This run uses the IHP SG13G2 PDK with a modified .lib file. The gates' delay, capacitance and power values were changed, so the results differ from those of the original IHP SG13G2. The other PDK files (.lef, .gds, wire RC) are unchanged.

[src/rtl/sc_stream_encoder.sv]
// sc_stream_encoder: serial stochastic-number generator.
// Accepts one binary magnitude per input handshake and emits a unipolar
// bitstream of STREAM_LENGTH bits. Each bit compares the latched value against
// the bit-reversed beat counter (van der Corput order). The result is that a
// stream of value v contains exactly v ones, spread evenly along the stream.
//
// Optional build macro: SC_ENC_ACCUM_EN
//   defined   -> a popcount accumulator reports each completed stream on
//                ones_count and pulses count_valid for one cycle.
//   undefined -> no accumulator is built; ones_count and count_valid read 0.
//
// state  | meaning
// -------+---------------------------------------------------------------
// IDLE   | no stream in flight; in_ready=1, waiting for an input value
// STREAM | presenting bit cnt_q of the stream for val_q; out_valid=1
module sc_stream_encoder #(
    parameter int DATA_WIDTH    = 6,
    parameter int STREAM_LENGTH = 32,
    parameter int LOG_LEN       = 5
) (
    input  logic                  clk,
    input  logic                  rst_n,
    input  logic                  in_valid,
    output logic                  in_ready,
    input  logic [DATA_WIDTH-1:0] in_value,
    output logic                  out_valid,
    input  logic                  out_ready,
    output logic                  out_bit,
    output logic                  out_last,
    output logic [LOG_LEN:0]      ones_count,
    output logic                  count_valid
);

    typedef enum logic {
        IDLE   = 1'b0,
        STREAM = 1'b1
    } state_t;

    localparam logic [DATA_WIDTH-1:0] LEN_IN   = DATA_WIDTH'(STREAM_LENGTH);
    localparam logic [LOG_LEN-1:0]    CNT_LAST = LOG_LEN'(STREAM_LENGTH - 1);

    state_t               state_q, state_d;
    logic [LOG_LEN:0]     val_q, val_d;
    logic [LOG_LEN-1:0]   cnt_q, cnt_d;
    logic [LOG_LEN-1:0]   cnt_rev;
    logic [DATA_WIDTH-1:0] in_sat;
    logic [LOG_LEN:0]     in_val_sat;
    logic                 beat;

    // Values above the stream length would ask for more ones than beats exist.
    always_comb begin
        in_sat = (in_value > LEN_IN) ? LEN_IN : in_value;
    end

    // After saturation the value always fits in LOG_LEN+1 bits.
    assign in_val_sat = (LOG_LEN + 1)'(in_sat);

    // Bit-reversed beat counter: the low-discrepancy threshold sequence.
    always_comb begin
        cnt_rev = '0;
        for (int i = 0; i < LOG_LEN; i++) begin
            cnt_rev[i] = cnt_q[LOG_LEN-1-i];
        end
    end

    // Stream outputs and the input-side ready, all gated by the FSM state.
    always_comb begin
        out_valid = (state_q == STREAM);
        out_last  = out_valid && (cnt_q == CNT_LAST);
        out_bit   = out_valid && (val_q > {1'b0, cnt_rev});
        // Ready in STREAM only on the accepted last beat, so a new value can
        // follow back-to-back; it deliberately ignores in_valid.
        in_ready  = out_valid ? (out_last & out_ready) : 1'b1;
        beat      = out_valid & out_ready;
    end

    // Next-state logic: latch on input handshake, advance on each beat.
    always_comb begin
        state_d = state_q;
        val_d   = val_q;
        cnt_d   = cnt_q;
        case (state_q)
            IDLE: begin
                if (in_valid) begin
                    val_d   = in_val_sat;
                    cnt_d   = '0;
                    state_d = STREAM;
                end
            end
            STREAM: begin
                if (beat) begin
                    if (!out_last) begin
                        cnt_d = cnt_q + LOG_LEN'(1);
                    end else if (in_valid) begin
                        val_d = in_val_sat;
                        cnt_d = '0;
                    end else begin
                        state_d = IDLE;
                    end
                end
            end
            default: begin
                state_d = IDLE;
            end
        endcase
    end

    // State, value and beat-counter registers.
    always_ff @(posedge clk or negedge rst_n) begin
        if (!rst_n) begin
            state_q <= IDLE;
            val_q   <= '0;
            cnt_q   <= '0;
        end else begin
            state_q <= state_d;
            val_q   <= val_d;
            cnt_q   <= cnt_d;
        end
    end

`ifdef SC_ENC_ACCUM_EN
    logic [LOG_LEN:0] acc_q;
    logic [LOG_LEN:0] ones_q;
    logic             cv_q;
    logic [LOG_LEN:0] acc_sum;

    // Running popcount including the bit on the current beat.
    assign acc_sum = acc_q + (LOG_LEN + 1)'(out_bit);

    // Accumulate per beat; publish and clear on the last beat. Reset discards
    // any partial stream, so an aborted stream never reports a count.
    always_ff @(posedge clk or negedge rst_n) begin
        if (!rst_n) begin
            acc_q  <= '0;
            ones_q <= '0;
            cv_q   <= 1'b0;
        end else begin
            cv_q <= 1'b0;
            if (beat) begin
                if (out_last) begin
                    ones_q <= acc_sum;
                    cv_q   <= 1'b1;
                    acc_q  <= '0;
                end else begin
                    acc_q <= acc_sum;
                end
            end
        end
    end

    assign ones_count  = ones_q;
    assign count_valid = cv_q;
`else
    assign ones_count  = '0;
    assign count_valid = 1'b0;
`endif

endmodule

[config.mk]
export PLATFORM = ihp-sg13g2
export DESIGN_NAME = sc_stream_encoder
export DESIGN_NICKNAME = d
export VERILOG_FILES = /design/src/rtl/sc_stream_encoder.sv
export SDC_FILE = /design/constraint.sdc
export NUM_CORES = 1
export LEC_CHECK = 0
export BUFFER_PORTS_ARGS = -buffer_cell sg13g2_buf_4
export CAP_MARGIN = 20
export CORE_AREA = 18 18 81 84
export DETAILED_ROUTE_END_ITERATION = 10
export DIE_AREA = 0 0 99 102
export LIB_FILES = /design/modified/sg13g2_stdcell_typ_1p20V_25C.lib
export PLACE_DENSITY = 0.51
export SYNTH_ARGS = -nofsm -noshare
export SYNTH_HDL_FRONTEND = slang
export SYNTH_SLANG_ARGS = --single-unit
[constraint.sdc]
create_clock -name clk -period 3.65 [get_ports clk]
set_clock_uncertainty 0.05 [all_clocks]
set_input_delay 1.095 -clock clk [delete_from_list [all_inputs] [get_ports clk]]
set_output_delay 1.095 -clock clk [all_outputs]
set_load 0.005 [all_outputs]
[ihp-sg13g2_excerpts/config.mk]
# From ihp-sg13g2/config.mk (excerpt)
# A value set with ?= is a default, which the design's own settings replace.
export DONT_USE_CELLS += \
sg13g2_lgcp_1 \
sg13g2_sighold \
sg13g2_slgcp_1 \
sg13g2_dfrbp_2
export IO_PLACER_V ?= Metal2
export IO_PLACER_H ?= Metal3
export CORE_MARGIN ?= 17.5
export PLACE_DENSITY ?= 0.65
export MIN_ROUTING_LAYER    ?= Metal2
export MAX_ROUTING_LAYER    ?= Metal5
[ihp-sg13g2_excerpts/tech.lef]
# From ihp-sg13g2/lef/sg13g2_tech.lef (excerpt)
LAYER Metal2
  TYPE ROUTING ;
  DIRECTION VERTICAL ;
  PITCH 0.48 ;
  WIDTH 0.20 ;
END Metal2
LAYER Metal3
  TYPE ROUTING ;
  DIRECTION HORIZONTAL ;
  PITCH 0.42 ;
  WIDTH 0.20 ;
END Metal3
LAYER Metal4
  TYPE ROUTING ;
  DIRECTION VERTICAL ;
  PITCH 0.48 ;
  WIDTH 0.20 ;
END Metal4
LAYER Metal5
  TYPE ROUTING ;
  DIRECTION HORIZONTAL ;
  PITCH 0.42 ;
  WIDTH 0.20 ;
END Metal5
# From ihp-sg13g2/lef/sg13g2_stdcell.lef (excerpt)
SITE CoreSite
  CLASS CORE ;
  SIZE 0.48 BY 3.78 ;
END CoreSite
[ihp-sg13g2_excerpts/setRC.tcl]
# From ihp-sg13g2/setRC.tcl (excerpt)
# Resistance in kohm and capacitance in pF, per um of wire. Final timing uses extracted values instead.
set_layer_rc -layer Metal2 -resistance 2.53519E-03 -capacitance 1.69121E-04
set_layer_rc -layer Metal3 -resistance 1.54329E-03 -capacitance 1.82832E-04
set_layer_rc -layer Metal4 -resistance 6.31424E-04 -capacitance 1.66454E-04
set_layer_rc -layer Metal5 -resistance 6.84051E-04 -capacitance 8.57431E-05
set_wire_rc -signal -resistance 2.07259E-03 -capacitance 1.73072E-04
set_wire_rc -clock -resistance 2.48603E-03 -capacitance 1.44812E-04
[ihp-sg13g2_excerpts/modified/cells.lib]
/* modified .lib: these are not the original PDK's values */
/* An excerpt, not the whole library; the values are the modified ones that the flow read. It holds,
   for a selection of cell families, the type with the most total area after synthesis of run 1. It
   also covers part of the worst setup path after synthesis of run 1. Delay tables are given for
   some arcs of that path, cut to the rows and columns near its slews and loads. The other tables
   are samples, cut to their first index points. Everything else is left out. */
/* /design/modified/sg13g2_stdcell_typ_1p20V_25C.lib (modified) */
library (sg13g2_stdcell_typ_1p20V_25C) {
  delay_model : table_lookup;
  capacitive_load_unit (1,pf);
  leakage_power_unit : "1pW";
  time_unit : "1ns";
  voltage_unit : "1V";
  input_threshold_pct_fall : 50;
  input_threshold_pct_rise : 50;
  nom_voltage : 1.2;
  output_threshold_pct_fall : 50;
  output_threshold_pct_rise : 50;
  slew_lower_threshold_pct_fall : 20;
  slew_lower_threshold_pct_rise : 20;
  slew_upper_threshold_pct_fall : 80;
  slew_upper_threshold_pct_rise : 80;
  power_lut_template (POWER_7x7ds1) {
    variable_1 : input_transition_time;
    variable_2 : total_output_net_capacitance;
  }
  lu_table_template (TIMING_DELAY_7x7ds1) {
    variable_1 : input_net_transition;
    variable_2 : total_output_net_capacitance;
  }
  power_lut_template (passive_POWER_7x1ds1) {
    variable_1 : input_transition_time;
  }
  cell (sg13g2_a22oi_1) {
    area : 10.8486;
    cell_leakage_power : 63.8779;
    pin (Y) {
      direction : "output";
      function : "!((A1*A2)+(B1*B2))";
      max_capacitance : 0.3;
      timing () {
        related_pin : "A1";
        timing_sense : negative_unate;
        timing_type : combinational;
        cell_rise (TIMING_DELAY_7x7ds1) {
          index_1 ("0.0186, 0.0966");
          index_2 ("0.001, 0.0234");
          values ( \
            "0.081113, 0.278325", \
            "0.123042, 0.328284" \
          );
        }
      }
    }
    pin (A1) {
      direction : "input";
      capacitance : 0.00356915;
      rise_capacitance : 0.00354266;
      fall_capacitance : 0.00359565;
    }
    pin (A2) {
      direction : "input";
      capacitance : 0.00356004;
      rise_capacitance : 0.00361912;
      fall_capacitance : 0.00350098;
    }
    pin (B1) {
      direction : "input";
      capacitance : 0.00349355;
      rise_capacitance : 0.00365131;
      fall_capacitance : 0.0033358;
    }
    pin (B2) {
      direction : "input";
      capacitance : 0.0034677;
      rise_capacitance : 0.00354061;
      fall_capacitance : 0.0033948;
    }
  }
  cell (sg13g2_and2_1) {
    area : 9.072;
    cell_leakage_power : 72.9333;
    pin (X) {
      direction : "output";
      function : "(A*B)";
      max_capacitance : 0.3;
      timing () {
        related_pin : "A";
        timing_sense : positive_unate;
        timing_type : combinational;
        cell_rise (TIMING_DELAY_7x7ds1) {
          index_1 ("0.0186, 0.0966");
          index_2 ("0.001, 0.0234, 0.039");
          values ( \
            "0.0934795, 0.190466, 0.252087", \
            "0.138867, 0.237225, 0.29874" \
          );
        }
      }
    }
    pin (A) {
      direction : "input";
      capacitance : 0.00279682;
      rise_capacitance : 0.00279881;
      fall_capacitance : 0.00279481;
    }
    pin (B) {
      direction : "input";
      capacitance : 0.00278973;
      rise_capacitance : 0.00284845;
      fall_capacitance : 0.00273101;
    }
  }
  cell (sg13g2_buf_1) {
    area : 7.2576;
    cell_leakage_power : 55.1585;
    pin (X) {
      direction : "output";
      function : "A";
      max_capacitance : 0.3;
      timing () {
        related_pin : "A";
        timing_sense : positive_unate;
        timing_type : combinational;
        cell_rise (TIMING_DELAY_7x7ds1) {
          index_1 ("0.0186, 0.0966, 0.174");
          index_2 ("0.001, 0.0234");
          values ( \
            "0.057653, 0.133765", \
            "0.0962502, 0.173104", \
            "0.120394, 0.198104" \
          );
        }
      }
    }
    pin (A) {
      direction : "input";
      capacitance : 0.00201442;
      rise_capacitance : 0.00204053;
      fall_capacitance : 0.0019883;
    }
  }
  cell (sg13g2_dfrbpq_1) {
    area : 48.9888;
    cell_leakage_power : 439.044;
    pin (Q) {
      direction : "output";
      function : "IQ";
      max_capacitance : 0.3;
      timing () {
        related_pin : "CLK";
        timing_sense : non_unate;
        timing_type : rising_edge;
        cell_rise (TIMING_DELAY_7x7ds1) {
          index_1 ("0.0186, 0.0966");
          index_2 ("0.001, 0.0234, 0.039");
          values ( \
            "0.279798, 0.396585, 0.474121", \
            "0.347051, 0.464867, 0.54261" \
          );
        }
      }
    }
    pin (CLK) {
      direction : "input";
      capacitance : 0.0026312;
      rise_capacitance : 0.00282088;
      fall_capacitance : 0.00240989;
      internal_power () {
        rise_power (passive_POWER_7x1ds1) {
          index_1 ("0.0186, 0.0966");
          values ( \
            "0.0156865, 0.0151379" \
          );
        }
      }
    }
    pin (D) {
      direction : "input";
      capacitance : 0.00134864;
      rise_capacitance : 0.00133905;
      fall_capacitance : 0.00135823;
    }
    pin (RESET_B) {
      direction : "input";
      capacitance : 0.00483233;
      rise_capacitance : 0.00484176;
      fall_capacitance : 0.00482446;
    }
    ff (IQ,IQN) {
      clear : "RESET_B'";
      clocked_on : "CLK";
      next_state : "D";
    }
  }
  cell (sg13g2_inv_1) {
    area : 5.4432;
    cell_leakage_power : 47.8824;
    pin (Y) {
      direction : "output";
      function : "!(A)";
      max_capacitance : 0.3;
      timing () {
        related_pin : "A";
        timing_sense : negative_unate;
        timing_type : combinational;
        cell_rise (TIMING_DELAY_7x7ds1) {
          index_1 ("0.0186, 0.0966");
          index_2 ("0.001, 0.0234");
          values ( \
            "0.0298188, 0.123101", \
            "0.0577584, 0.1847" \
          );
        }
      }
    }
    pin (A) {
      direction : "input";
      capacitance : 0.00255203;
      rise_capacitance : 0.00259809;
      fall_capacitance : 0.00250598;
    }
  }
  cell (sg13g2_mux2_1) {
    area : 18.144;
    cell_leakage_power : 174.901;
    pin (X) {
      direction : "output";
      function : "(!S*A0)+(S*A1)";
      max_capacitance : 0.3;
      timing () {
        related_pin : "A0";
        timing_sense : positive_unate;
        timing_type : combinational;
        cell_rise (TIMING_DELAY_7x7ds1) {
          index_1 ("0.0186, 0.0966");
          index_2 ("0.001, 0.0234, 0.039");
          values ( \
            "0.14075, 0.266564, 0.345647", \
            "0.20402, 0.330426, 0.409681" \
          );
        }
      }
      internal_power () {
        related_pin : "S";
        rise_power (POWER_7x7ds1) {
          index_1 ("0.0186, 0.0966");
          index_2 ("0.001, 0.0234");
          values ( \
            "0.0103475, 0.0107814", \
            "0.0102434, 0.0106553" \
          );
        }
      }
    }
    pin (A0) {
      direction : "input";
      capacitance : 0.00241908;
      rise_capacitance : 0.00245602;
      fall_capacitance : 0.00238213;
    }
    pin (A1) {
      direction : "input";
      capacitance : 0.00250961;
      rise_capacitance : 0.0025464;
      fall_capacitance : 0.00247282;
    }
    pin (S) {
      direction : "input";
      capacitance : 0.00439377;
      rise_capacitance : 0.00443403;
      fall_capacitance : 0.00435351;
    }
  }
  cell (sg13g2_nand2_1) {
    area : 7.2576;
    cell_leakage_power : 64.184;
    pin (Y) {
      direction : "output";
      function : "!(A*B)";
      max_capacitance : 0.3;
    }
    pin (A) {
      direction : "input";
      capacitance : 0.00288593;
      rise_capacitance : 0.00292764;
      fall_capacitance : 0.00284422;
    }
    pin (B) {
      direction : "input";
      capacitance : 0.00297812;
      rise_capacitance : 0.00309603;
      fall_capacitance : 0.0028602;
    }
  }
  cell (sg13g2_nand4_1) {
    area : 10.8864;
    pin (Y) {
      direction : "output";
      function : "!(A*B*C*D)";
      max_capacitance : 0.3;
      timing () {
        related_pin : "D";
        timing_sense : negative_unate;
        timing_type : combinational;
        cell_fall (TIMING_DELAY_7x7ds1) {
          index_1 ("0.0186, 0.0966");
          index_2 ("0.001, 0.0234");
          values ( \
            "0.0904224, 0.28437", \
            "0.118585, 0.316084" \
          );
        }
      }
    }
    pin (A) {
      direction : "input";
      capacitance : 0.00287103;
      rise_capacitance : 0.00290247;
      fall_capacitance : 0.00283958;
    }
    pin (B) {
      direction : "input";
      capacitance : 0.00301034;
      rise_capacitance : 0.00310698;
      fall_capacitance : 0.00291369;
    }
    pin (C) {
      direction : "input";
      capacitance : 0.00302907;
      rise_capacitance : 0.00313842;
      fall_capacitance : 0.00291972;
    }
    pin (D) {
      direction : "input";
      capacitance : 0.00299934;
      rise_capacitance : 0.00312127;
      fall_capacitance : 0.00287742;
    }
  }
  cell (sg13g2_nor2b_1) {
    area : 9.072;
    cell_leakage_power : 74.2471;
    pin (Y) {
      direction : "output";
      function : "!(A+!B_N)";
      max_capacitance : 0.3;
      timing () {
        related_pin : "A";
        timing_sense : negative_unate;
        timing_type : combinational;
        cell_rise (TIMING_DELAY_7x7ds1) {
          index_1 ("0.0186, 0.0966");
          index_2 ("0.001, 0.0234");
          values ( \
            "0.0377945, 0.179854", \
            "0.0623319, 0.217595" \
          );
        }
      }
    }
    pin (A) {
      direction : "input";
      capacitance : 0.00266037;
      rise_capacitance : 0.00272762;
      fall_capacitance : 0.00259312;
    }
    pin (B_N) {
      direction : "input";
      capacitance : 0.002062;
      rise_capacitance : 0.00208948;
      fall_capacitance : 0.00203452;
    }
  }
  cell (sg13g2_o21ai_1) {
    area : 9.072;
    cell_leakage_power : 86.1152;
    pin (Y) {
      direction : "output";
      function : "!((A1+A2)*B1)";
      max_capacitance : 0.3;
      timing () {
        related_pin : "A2";
        timing_sense : negative_unate;
        timing_type : combinational;
        cell_rise (TIMING_DELAY_7x7ds1) {
          index_1 ("0.174, 0.3294");
          index_2 ("0.001, 0.0234, 0.039");
          values ( \
            "0.151959, 0.401513, 0.55294", \
            "0.193656, 0.492089, 0.652439" \
          );
        }
      }
      internal_power () {
        related_pin : "B1";
        rise_power (POWER_7x7ds1) {
          index_1 ("0.0186, 0.0966, 0.174");
          index_2 ("0.001, 0.0234, 0.039");
          values ( \
            "0.00153626, 0.00200214, 0.00199522", \
            "0.00139714, 0.00178803, 0.00182338", \
            "0.00153165, 0.00165681, 0.0017805" \
          );
        }
      }
    }
    pin (A1) {
      direction : "input";
      capacitance : 0.00293325;
      rise_capacitance : 0.00301384;
      fall_capacitance : 0.00285266;
    }
    pin (A2) {
      direction : "input";
      capacitance : 0.00290632;
      rise_capacitance : 0.00306896;
      fall_capacitance : 0.00274368;
    }
    pin (B1) {
      direction : "input";
      capacitance : 0.00279238;
      rise_capacitance : 0.00287067;
      fall_capacitance : 0.00271409;
    }
  }
  cell (sg13g2_or3_1) {
    area : 12.7008;
    cell_leakage_power : 114.608;
    pin (X) {
      direction : "output";
      function : "(A+B+C)";
      max_capacitance : 0.3;
      timing () {
        related_pin : "A";
        timing_sense : positive_unate;
        timing_type : combinational;
        cell_rise (TIMING_DELAY_7x7ds1) {
          index_1 ("0.0186, 0.0966");
          index_2 ("0.001, 0.0234, 0.039");
          values ( \
            "0.0742399, 0.152027, 0.202293", \
            "0.121258, 0.199499, 0.249719" \
          );
        }
      }
    }
    pin (A) {
      direction : "input";
      capacitance : 0.00264611;
      rise_capacitance : 0.00265691;
      fall_capacitance : 0.00263533;
    }
    pin (B) {
      direction : "input";
      capacitance : 0.00257818;
      rise_capacitance : 0.00261567;
      fall_capacitance : 0.0025407;
    }
    pin (C) {
      direction : "input";
      capacitance : 0.00245114;
      rise_capacitance : 0.00254938;
      fall_capacitance : 0.00235292;
    }
  }
  cell (sg13g2_tielo) {
    area : 7.2576;
    cell_leakage_power : 28.924;
    pin (L_LO) {
      direction : "output";
      function : "0";
    }
  }
  cell (sg13g2_xnor2_1) {
    area : 14.5152;
    cell_leakage_power : 161.657;
    pin (Y) {
      direction : "output";
      function : "!(A^B)";
      max_capacitance : 0.3;
      timing () {
        related_pin : "A";
        timing_sense : non_unate;
        timing_type : combinational;
        cell_rise (TIMING_DELAY_7x7ds1) {
          index_1 ("0.0186, 0.0966, 0.174");
          index_2 ("0.001, 0.0234");
          values ( \
            "0.0957371, 0.32809", \
            "0.144211, 0.384706", \
            "0.174323, 0.433606" \
          );
        }
      }
    }
    pin (A) {
      direction : "input";
      capacitance : 0.00607153;
      rise_capacitance : 0.00610738;
      fall_capacitance : 0.00603569;
    }
    pin (B) {
      direction : "input";
      capacitance : 0.00549537;
      rise_capacitance : 0.00551838;
      fall_capacitance : 0.00547237;
    }
  }
}
The following results are with the modified .lib, not the original.
* Cells and area after synthesis of run 1, for the excerpt's cell types *
instances and area
  cell                           number  area of all instances (µm²)
  dfrbpq_1                       12      587.9
  mux2_1                         6       108.9
  o21ai_1                        9       81.6
  nor2b_1                        7       63.5
  buf_1                          8       58.1
  nand2_1                        8       58.1
  and2_1                         4       36.3
  a22oi_1                        3       32.5
  xnor2_1                        2       29.0
  inv_1                          5       27.2
  or3_1                          1       12.7
  nand4_1                        1       10.9
  tielo                          1       7.3
  types not in the excerpt (10)  16      172.4
  all cells                      83      1,286.3

* Slew, load and delay along the worst setup path after synthesis of run 1 *
Ideal clock, no wire load.

launch
  path kind = input-to-output
  arrival at the input port = 1.0950 ns

arc by arc
  cell     arc      edge in and out  slew at the input (ns)  output load (pF)  cell delay (ns)
  nand4_1  D -> Y   rise -> fall     0.0000                  0.0112            0.1713
  o21ai_1  A2 -> Y  fall -> rise     0.1876                  0.0109            0.2683

end of the path
  arrival time = 1.5346 ns
  required time = 2.5050 ns
  setup slack = 0.9704 ns

The following results are with the modified .lib, not the original.
==> results of run 1 <==
logic make-up (layout without fill, tap and decap cells):
family | count (synthesis) | in the layout
and+or+nand+nor | 32 | 32
AOI/OAI and AO/OA | 16 | 16
buffers and inverters | 14 | 23
DFF | 12 | 12
muxes | 6 | 6
xor gates and xnor gates | 2 | 2
other | 1 | 7
stage by stage:
step	power [mW]	util (%)
after floorplan	0.4607	-
after global placement	0.4990	36.20
after detailed placement	0.4993	36.20
after CTS	0.5380	36.88
after global routing	0.5616	36.88
final	0.5354	36.88
critical path, cell delays in order:
cell and delay [ns]:
buf_4 0.09, nand4_1 0.22, o21ai_1 0.30, buf_4 0.20
layer usage:
layer   vias to the layer above  GRT usage [%]  routed length [µm]
Metal4                        0              0                  65
Metal2                      247          8.322                1189
Metal5                        -              0                   0
Metal1                      307              -                   -
Metal3                       12          5.240                 974
state kept, by name (all words and copies together), names as in the netlist:
signal     count
val_q          6
out_valid      1
cnt_q          5
area by class of cell:
class | count | share of cell area [%]
repair buffers | 15 | 13.74
multi-input cells | 56 | 39.39
clock buffers | 3 | 1.840
inverters | 5 | 1.840
flip-flops and latches | 12 | 39.75
tie cells | 7 | 3.436
final timing paths:
path | start | to | slack [ns] | cells after the start
worst max-delay path | out_ready | in_ready | 0.60 | 4
worst min-delay path | val_q[0] | val_q[0] | 0.56 | 1
worst max register to register | cnt_q[1] | val_q[2] | 1.55 | 4
worst min register to register | val_q[0] | val_q[0] | 0.56 | 1
max in group asynchronous | rst_n | val_q[0] | 2.02 | 2
min in group asynchronous | rst_n | cnt_q[4] | 1.14 | 1
power by group:
| group | switching, mW | internal, mW |
|---|---|---|
| clock network | 0.0252 | 0.0163 |
| logic | 0.0456 | 0.0686 |
| registers | 0.0303 | 0.349 |
cell usage after synthesis (all sizes together):
| master | n |
|---|---|
| dfrbpq | 12 |
| buf | 9 |
| o21ai | 9 |
| nand2 | 8 |
| nor2b | 7 |
| mux2 | 6 |
| inv | 5 |
| and2 | 4 |
| nand2b | 4 |
| a22oi | 3 |
| a21oi | 2 |
| nand3 | 2 |
| nor3 | 2 |
| xnor2 | 2 |
| a21o | 1 |
| a221oi | 1 |
| nand3b | 1 |
| nand4 | 1 |
| nor2 | 1 |
| or2 | 1 |
| or3 | 1 |
| tielo | 1 |
==> impl_metrics.csv, run 1 <==
group,metric,value,unit
placed_design,dpl_cell_area,1452,µm²
synthesis,ys_types,23,
routing,vias_per_cell,5.776,
clock_network,cts_tree,"built",
critical_path,cp-start-kind,"primary input",
cells_and_area,multi_input_area,582.4,µm²
synthesis,synth_area_leaders,"dfrbpq_1 46%, mux2_1 8.5%, o21ai_1 6.3%, nor2b_1 4.9%, buf_1 4.5%",
synthesis,yosysWarnings,1,
global_routing,grt_overflow_total,0,
global_routing,grt_pass1_wl,3.628,mm
synthesis,synth_compound_area_share,12.40,%
synthesis,ys_seq_area_share,45.70,%
sta,hold_violations,0,
placed_design,dp.cells,95,
clock_network,cts_resized,0,
outcome,status,"finished, final reports clean",
routing,firstDrtPassIters,4,
routing,routed_wl,2.229,mm
clock_network,clk_latency,0.19,ns
sta,post-route-period-util,83.55,%
floorplanning,start_util,32.08,%
routing,post_drt_wl_per_cell,22.74,µm
global_routing,antenna_found_initial,0,
cells_and_area,final_cell_mix,"13 x buf_4, 12 x dfrbpq_1, 9 x o21ai_1",
critical_path,end_kind,"output pin",
sta,period_needed,3.049,ns
flow_run,maxCapViolCount,0,
cells_and_area,nFillCells,261,
floorplanning,taps,0,
critical_path,worstPathArrival,1.90,ns
synthesis,synth_top_area_share,45.70,%
cells_and_area,diodes,0,
synthesis,muxShareOfSynthArea,8.463,%
critical_path,worstSetupPathType,"in2out",
cells_and_area,layout_commonest_cell,"buf_4",
critical_path,critPathMaxFanout,5,
sta,setup_tns,0,ns
clock_network,clk_pin_slew,0.07,ns
clock_network,cts_buffer_depth,2,
placed_design,portBuffers,13,
clock_network,hold_buffers,0,
clock_network,postCtsSetupRepairBufs,0,
synthesis,netlist_area,1286,µm²
placed_design,place_ws,0.6108,ns
cells_and_area,drive_above_1_share,17.35,%
sta,relSlewSlack,88.94,%
placed_design,dp_hpwl,1.754,mm
pwr,p_per_area,362.0,nW/µm²
clock_network,numCtsBuffers,3,
synthesis,avgSynthCellArea,15.50,µm²
routing,drt-initial-drc-count,29,
synthesis,ys_ff_latch,12,
sta,hold_ws,0.5590,ns
sta,fanout_violations,0,
cells_and_area,fin_area,1479,µm²
sta,maxSlewViolCount,0,
worst_hold_path,hold_path.class,"reg2reg",
global_routing,grt_util_all_layers,3.317,%
synthesis,synth_comb_area_leader,"simple AND/OR/NAND/NOR gates",
clock_network,cts-root-buf,"buf_2",
global_routing,grt_max_degree,9,
sta,fin_ws,0.6005,ns
placed_design,place_congestion,0.4739,
global_routing,grt_pass1_vias,610,
clock_network,numClockSinks,12,
pwr,peakVddDrop,0.001809,V
cells_and_area,nets,110,
synthesis,synth-xor-area-share,2.257,%
sta,max_freq,327.9,MHz
floorplanning,fp.dieH,102,µm
cells_and_area,area_growth,14.95,%
sta,tightestPinTransition,0.2773,ns
routing,ant_nets,0,
floorplanning,core-area,4010,µm²
pwr,cellLeakagePower,86.02,nW
critical_path,worstPathRequired,2.50,ns
floorplanning,die_area,10100,µm²
floorplanning,rows,17,
routing,remaining_drc_errors,0,
cells_and_area,finalNonFillerCells,98,
sta,rsz0062_at_grt,"false",
floorplanning,die_x,99,µm
floorplanning,ios,21,
synthesis,syn_inst,83,
synthesis,yosys.area.top_type,"dfrbpq_1",
sta,finalSetupViolations,0,
synthesis,synth-simple-area-share,22.15,%
clock_network,htree_num_levels,1,
routing,num_vias,566,
cells_and_area,seqCellArea,587.9,µm²
Note: power is estimated with default switching activity, not from simulation.
==> run 2: changes to the inputs <==
==> constraint.sdc (replaced) <==
create_clock -name clk -period 3.1 [get_ports clk]
set_clock_uncertainty 0.05 [all_clocks]
set_input_delay 0.93 -clock clk [delete_from_list [all_inputs] [get_ports clk]]
set_output_delay 0.93 -clock clk [all_outputs]
set_load 0.005 [all_outputs]
The following results are with the modified .lib, not the original.
==> run 2 against run 1 <==
  * Non-clock buffer count unchanged
  * Highest routed layer unchanged
  * Final cell count is the same
  * Cell area did not move
  * Largest power group unchanged
  * Core utilization is the same
  * Sequential power rose by 17%
  * Global-route usage is 0.073 points lower
==> impl_metrics.csv, run 2 (synthesis gave the netlist of run 1 again) <==
group,metric,value,unit
floorplanning,rows,17,
placed_design,dp.cells,95,
clock_network,clk_pin_slew,0.07,ns
sta,rsz0062_at_grt,"false",
sta,finalSetupViolations,0,
placed_design,place_congestion,0.4734,
global_routing,grt_max_degree,9,
clock_network,cts-root-buf,"buf_2",
critical_path,r2r-end,"val_q[3]",
cells_and_area,multi_input_area,582.4,µm²
global_routing,grt_pass1_wl,3.556,mm
placed_design,dp_hpwl,1.768,mm
clock_network,hold_buffers,0,
cells_and_area,largest_reg_flops,6,
clock_network,cts_buffer_depth,2,
critical_path,reg2reg_from,"cnt_q[1]",
clock_network,cts_tree,"built",
critical_path,rr_worst_depth,4,
critical_path,cpMostUsedCell,"buf_4",
critical_path,crit_chain,"buf_4 -> nand4_1 -> o21ai_1 -> buf_4",
clock_network,postCtsSetupRepairBufs,0,
placed_design,dpl_cell_area,1452,µm²
critical_path,worstPathRequired,2.12,ns
routing,num_vias,556,
cells_and_area,fin_area,1479,µm²
global_routing,antenna_found_initial,0,
critical_path,cp-start-kind,"primary input",
sta,tightestPinTransition,0.2696,ns
sta,maxSlewViolCount,0,
floorplanning,ios,21,
routing,ant_nets,0,
cells_and_area,area_growth,14.95,%
floorplanning,core-area,4010,µm²
global_routing,grt_pass1_vias,575,
clock_network,numCtsBuffers,3,
cells_and_area,seqCellArea,587.9,µm²
cells_and_area,final_cell_mix,"13 x buf_4, 12 x dfrbpq_1, 9 x o21ai_1",
cells_and_area,nFillCells,264,
worst_hold_path,worstHoldStart,"val_q[0]",
routing,metal4_length,43,µm
sta,max_freq,367.2,MHz
clock_network,clk_latency,0.19,ns
cells_and_area,drive_above_1_share,17.35,%
cells_and_area,diodes,0,
global_routing,grt_util_all_layers,3.244,%
flow_run,maxCapViolCount,0,
placed_design,portBuffers,13,
clock_network,cts_resized,0,
sta,relSlewSlack,89.25,%
floorplanning,start_util,32.08,%
outcome,status,"finished, final reports clean",
critical_path,end_kind,"output pin",
routing,metal2_length,1.181,mm
cells_and_area,finalNonFillerCells,98,
clock_network,htree_num_levels,1,
routing,route.metal3.wl,934,µm
clock_network,numClockSinks,12,
critical_path,worstPathArrival,1.74,ns
pwr,peakVddDrop,0.003474,V
sta,post-route-period-util,87.86,%
sta,setup_tns,0,ns
cells_and_area,top_register,"val_q",
worst_hold_path,hold_path.class,"reg2reg",
worst_hold_path,hold_path_depth,1,
routing,post_drt_wl_per_cell,22.03,µm
routing,drt-initial-drc-count,44,
cells_and_area,nets,110,
routing,remaining_drc_errors,0,
floorplanning,fp.dieH,102,µm
critical_path,worstSetupPathType,"in2out",
critical_path,cpMaxStageDelayCell,"o21ai_1",
critical_path,critPathMaxStageDelay,0.31,ns
critical_path,critPathMaxFanout,5,
cells_and_area,layout_commonest_cell,"buf_4",
global_routing,grt_overflow_total,0,
sta,period_needed,2.724,ns
routing,vias_per_cell,5.673,
floorplanning,die_x,99,µm
pwr,cellLeakagePower,85.83,nW
floorplanning,die_area,10100,µm²
worst_hold_path,min_delay_worst_endpoint,"val_q[0]",
routing,routed_wl,2.159,mm
sta,fanout_violations,0,
floorplanning,taps,0,
pwr,p_per_area,424.1,nW/µm²
critical_path,ff2ff_setup_slack,1.01,ns
routing,firstDrtPassIters,4,
sta,hold_violations,0,
==> run 2: cell counts in the layout (fill, tap and decap cells not counted) <==
Identical to the previous run, type by type.
==> run 2: where the power goes <==
part           internal [mW]  switching, mW
combinational         0.0808         0.0530
clock                 0.0191         0.0280
sequential             0.412         0.0345
total                  0.512          0.115
==> run 2: worst max-delay path, delay by kind of cell <==
family / cells / cell delay (ns)
AO/OA/AOI/OAI: 1 / 0.31
buffers and inverters: 2 / 0.29
AND/OR/NAND/NOR: 1 / 0.22
==> run 2: how the worst max path moves through the flow <==
stage | start | to | depth (start not counted)
after detailed placement | out_ready | in_ready | 4
after global routing | out_ready | in_ready | 4
after floorplan | out_ready | in_ready | 2
final | out_ready | in_ready | 4
after global placement | out_ready | in_ready | 4
after CTS | out_ready | in_ready | 4
==> run 2: metal layers <==
metal | GRT usage, % | vias to the layer above | share of wire (%)
Metal3 | 5.017 | 12 | 43
Metal4 | 0 | 0 | 2.0
Metal5 | 0 | - | 0
Metal2 | 8.275 | 238 | 55
Metal1 | - | 306 | -
==> run 2: area by class of cell <==
type | count | area share (%)
Timing Repair Buffer | 15 | 13.74
Multi-Input combinational cell | 56 | 39.39
Sequential cell | 12 | 39.75
Tie cell | 7 | 3.436
Inverter | 5 | 1.840
Clock buffer | 3 | 1.840
==> run 2: through the flow <==
| step | hold WS (ns) | utilization, % | power (mW) | setup WS, ns |
|---|---|---|---|---|
| 2_1_floorplan | 0.5045 | - | 0.5424 | 0.7504 |
| 4_1_cts | 0.5706 | 36.88 | 0.6314 | 0.3686 |
| 5_1_grt | 0.6175 | 36.88 | 0.6608 | 0.2368 |
| 3_5_place_dp | 0.5322 | 36.20 | 0.5880 | 0.3739 |
| 3_3_place_gp | 0.5301 | 36.20 | 0.5876 | 0.4054 |
| 6_report | 0.5605 | 36.88 | 0.6271 | 0.3764 |
==> run 3: changes to the inputs <==
--- a/config.mk
+++ b/config.mk
@@ -5,13 +5,14 @@
 export SDC_FILE = /design/constraint.sdc
 export NUM_CORES = 1
 export LEC_CHECK = 0
+export ABC_AREA = 1
 export BUFFER_PORTS_ARGS = -buffer_cell sg13g2_buf_4
 export CAP_MARGIN = 20
 export CORE_AREA = 18 18 81 84
 export DETAILED_ROUTE_END_ITERATION = 10
 export DIE_AREA = 0 0 99 102
 export LIB_FILES = /design/modified/sg13g2_stdcell_typ_1p20V_25C.lib
-export PLACE_DENSITY = 0.51
+export PLACE_DENSITY = 0.55
 export SYNTH_ARGS = -nofsm -noshare
 export SYNTH_HDL_FRONTEND = slang
 export SYNTH_SLANG_ARGS = --single-unit
The following results are with the modified .lib, not the original.
==> run 3 against run 2 <==
  * Global-route usage grew 0.72 points
  * Clock power increased by 6.4%
  * Cell area rose by 11%
  * Fmax up 9.4%
  * Count of clock-buffer cells in the layout is the same
  * Setup slack improved by 0.23 ns
  * Power is 0.30% lower
  * Register-to-register slack gained 0.30 ns
  * Via count increased by 26%
  * Routed wire length rose by 21%
  * First-iteration DRC count rose by 34%
  * Non-clock buffer count rose by 2
  * Critical path type unchanged
  * Largest power group unchanged
==> impl_metrics.csv, run 3 <==
group,metric,value,unit
routing,route.metal3.wl,1.224,mm
floorplanning,ios,21,
placed_design,portBuffers,13,
clock_network,numCtsBuffers,3,
clock_network,clk_latency,0.20,ns
placed_design,place_congestion,0.4939,
pwr,cellLeakagePower,79.02,nW
placed_design,dp_hpwl,2.172,mm
sta,maxSlewViolCount,0,
floorplanning,die_area,10100,µm²
global_routing,grt_pass1_wl,4.356,mm
routing,vias_per_cell,5.162,
critical_path,rr_worst_depth,7,
critical_path,worstSetupPathType,"in2out",
clock_network,cts_tree,"built",
routing,metal2_length,1.309,mm
sta,post-route-period-util,80.31,%
critical_path,crit_path_start,"out_ready",
clock_network,numClockSinks,12,
global_routing,grt_max_degree,9,
routing,drt-initial-drc-count,59,
synthesis,yosys-top-cells-count,"24 x nand2_1, 21 x nor2_1, 17 x inv_1",
sta,finalSetupViolations,0,
critical_path,critPathMaxFanout,7,
synthesis,synth.most_common_cell,"nand2_1",
routing,metal4_length,68,µm
floorplanning,die_x,99,µm
routing,firstDrtPassIters,4,
clock_network,postCtsSetupRepairBufs,0,
clock_network,hold_buffers,0,
cells_and_area,largest_reg_flops,6,
sta,hold_violations,0,
synthesis,netlist_area,1422,µm²
critical_path,worstPathRequired,2.12,ns
sta,max_freq,401.7,MHz
sta,setup_tns,0,ns
clock_network,cts-root-buf,"buf_2",
sta,rsz0062_at_grt,"false",
cells_and_area,drive_above_1_share,13.97,%
synthesis,ys_seq_area_share,41.33,%
critical_path,worstSetupEndpoint,"in_ready",
flow_run,maxCapViolCount,0,
pwr,p_per_area,380.3,nW/µm²
synthesis,avgSynthCellArea,11.95,µm²
routing,ant_nets,0,
floorplanning,core-area,4010,µm²
pwr,peakVddDrop,0.003012,V
global_routing,antenna_found_initial,0,
global_routing,grt_pass1_vias,710,
synthesis,yosysWarnings,1,
sta,fin_ws,0.6104,ns
floorplanning,rows,17,
floorplanning,taps,0,
synthesis,syn_inst,119,
cells_and_area,final_cell_mix,"24 x nand2_1, 21 x nor2_1, 17 x inv_1",
critical_path,reg2reg_from,"cnt_q[2]",
placed_design,dpl_cell_area,1617,µm²
critical_path,end_kind,"output pin",
clock_network,cts_resized,0,
clock_network,htree_num_levels,1,
sta,tightestPinTransition,0.2946,ns
cells_and_area,area_growth,15.56,%
critical_path,ff2ff_setup_slack,1.31,ns
global_routing,grt_util_all_layers,3.963,%
routing,remaining_drc_errors,0,
cells_and_area,diodes,0,
outcome,status,"finished, final reports clean",
critical_path,r2r-end,"val_q[0]",
floorplanning,start_util,35.48,%
critical_path,cp-start-kind,"primary input",
sta,period_needed,2.490,ns
clock_network,clk_pin_slew,0.07,ns
worst_hold_path,hold_path.class,"reg2reg",
cells_and_area,top_register,"val_q",
sta,fanout_violations,0,
clock_network,cts_buffer_depth,2,
synthesis,ys_ff_latch,12,
routing,post_drt_wl_per_cell,19.13,µm
placed_design,place_ws,0.6016,ns
synthesis,synth_area_leaders,"dfrbpq_1 41%, nand2_1 12%, nor2_1 11%, inv_1 6.5%, nor2b_1 6.4%",
cells_and_area,fin_area,1644,µm²
synthesis,yosys.area.top_type,"dfrbpq_1",
critical_path,worstPathArrival,1.51,ns
global_routing,grt_overflow_total,0,
cells_and_area,nets,148,
cells_and_area,layout_commonest_cell,"nand2_1",
routing,routed_wl,2.602,mm
routing,num_vias,702,
synthesis,ys.flop_type,"dfrbpq_1",
pwr,finalPower,0.6252,mW
sta,relSlewSlack,88.25,%
synthesis,ys_types,18,
synthesis,synth_top_area_share,41.33,%
floorplanning,fp.dieH,102,µm
[run 3: critical path, cell delays in order]
cell	delay, ns
buf_4	0.07
nor2_1	0.10
inv_1	0.19
nand2_1	0.08
inv_1	0.05
buf_4	0.09
[run 3: kinds of logic (layout without fill, tap and decap cells)]
logic type             Yosys count  after routing  share of synthesized area (%)
other                            1              7                         0.5102
AO/OA/AOI/OAI                    6              6                          3.952
flip-flops                      12             12                          41.33
buffers and inverters           26             37                          11.22
AND/OR/NAND/NOR                 74             74                          42.99
[run 3: final cells by class]
| cell class | count | area [µm²] |
|---|---|---|
| inverters | 17 | 92.53 |
| flip-flops and latches | 12 | 587.9 |
| clock buffers | 3 | 27.22 |
| repair buffers | 17 | 217.7 |
| tie cells | 7 | 50.80 |
| fillers | 275 | 2366 |
| multi-input cells | 80 | 667.7 |
[run 3: layer usage]
metal / vias up / GRT usage, % / part of all wire (%)
Metal2: 293 / 9.920 / 50
Metal3: 12 / 6.280 / 47
Metal1: 397 / - / -
Metal5: - / 0 / 0
Metal4: 0 / 0 / 2.6
[run 3: worst min path at each step]
stage               startpoint  endpoint  cells past startpoint
floorplan             val_q[2]  val_q[2]                      2
global placement      val_q[5]  val_q[5]                      2
detailed placement    val_q[0]  val_q[0]                      2
CTS                   val_q[0]  val_q[0]                      2
global route          val_q[0]  val_q[0]                      2
finish                val_q[5]  val_q[5]                      2
[run 3: stage by stage]
step / instances / hold WS [ns] / util (%)
2_1_floorplan: 125 / 0.3867 / -
3_3_place_gp: 133 / 0.4163 / 40.32
3_5_place_dp: 133 / 0.4215 / 40.32
4_1_cts: 136 / 0.4604 / 41.00
5_1_grt: 136 / 0.5017 / 41.00
6_report: 136 / 0.4562 / 41.00
[run 3: where the power goes]
group / switching [mW] / internal [mW]
Clock: 0.0309 / 0.0192
Sequential: 0.0310 / 0.402
Combinational: 0.0668 / 0.0749
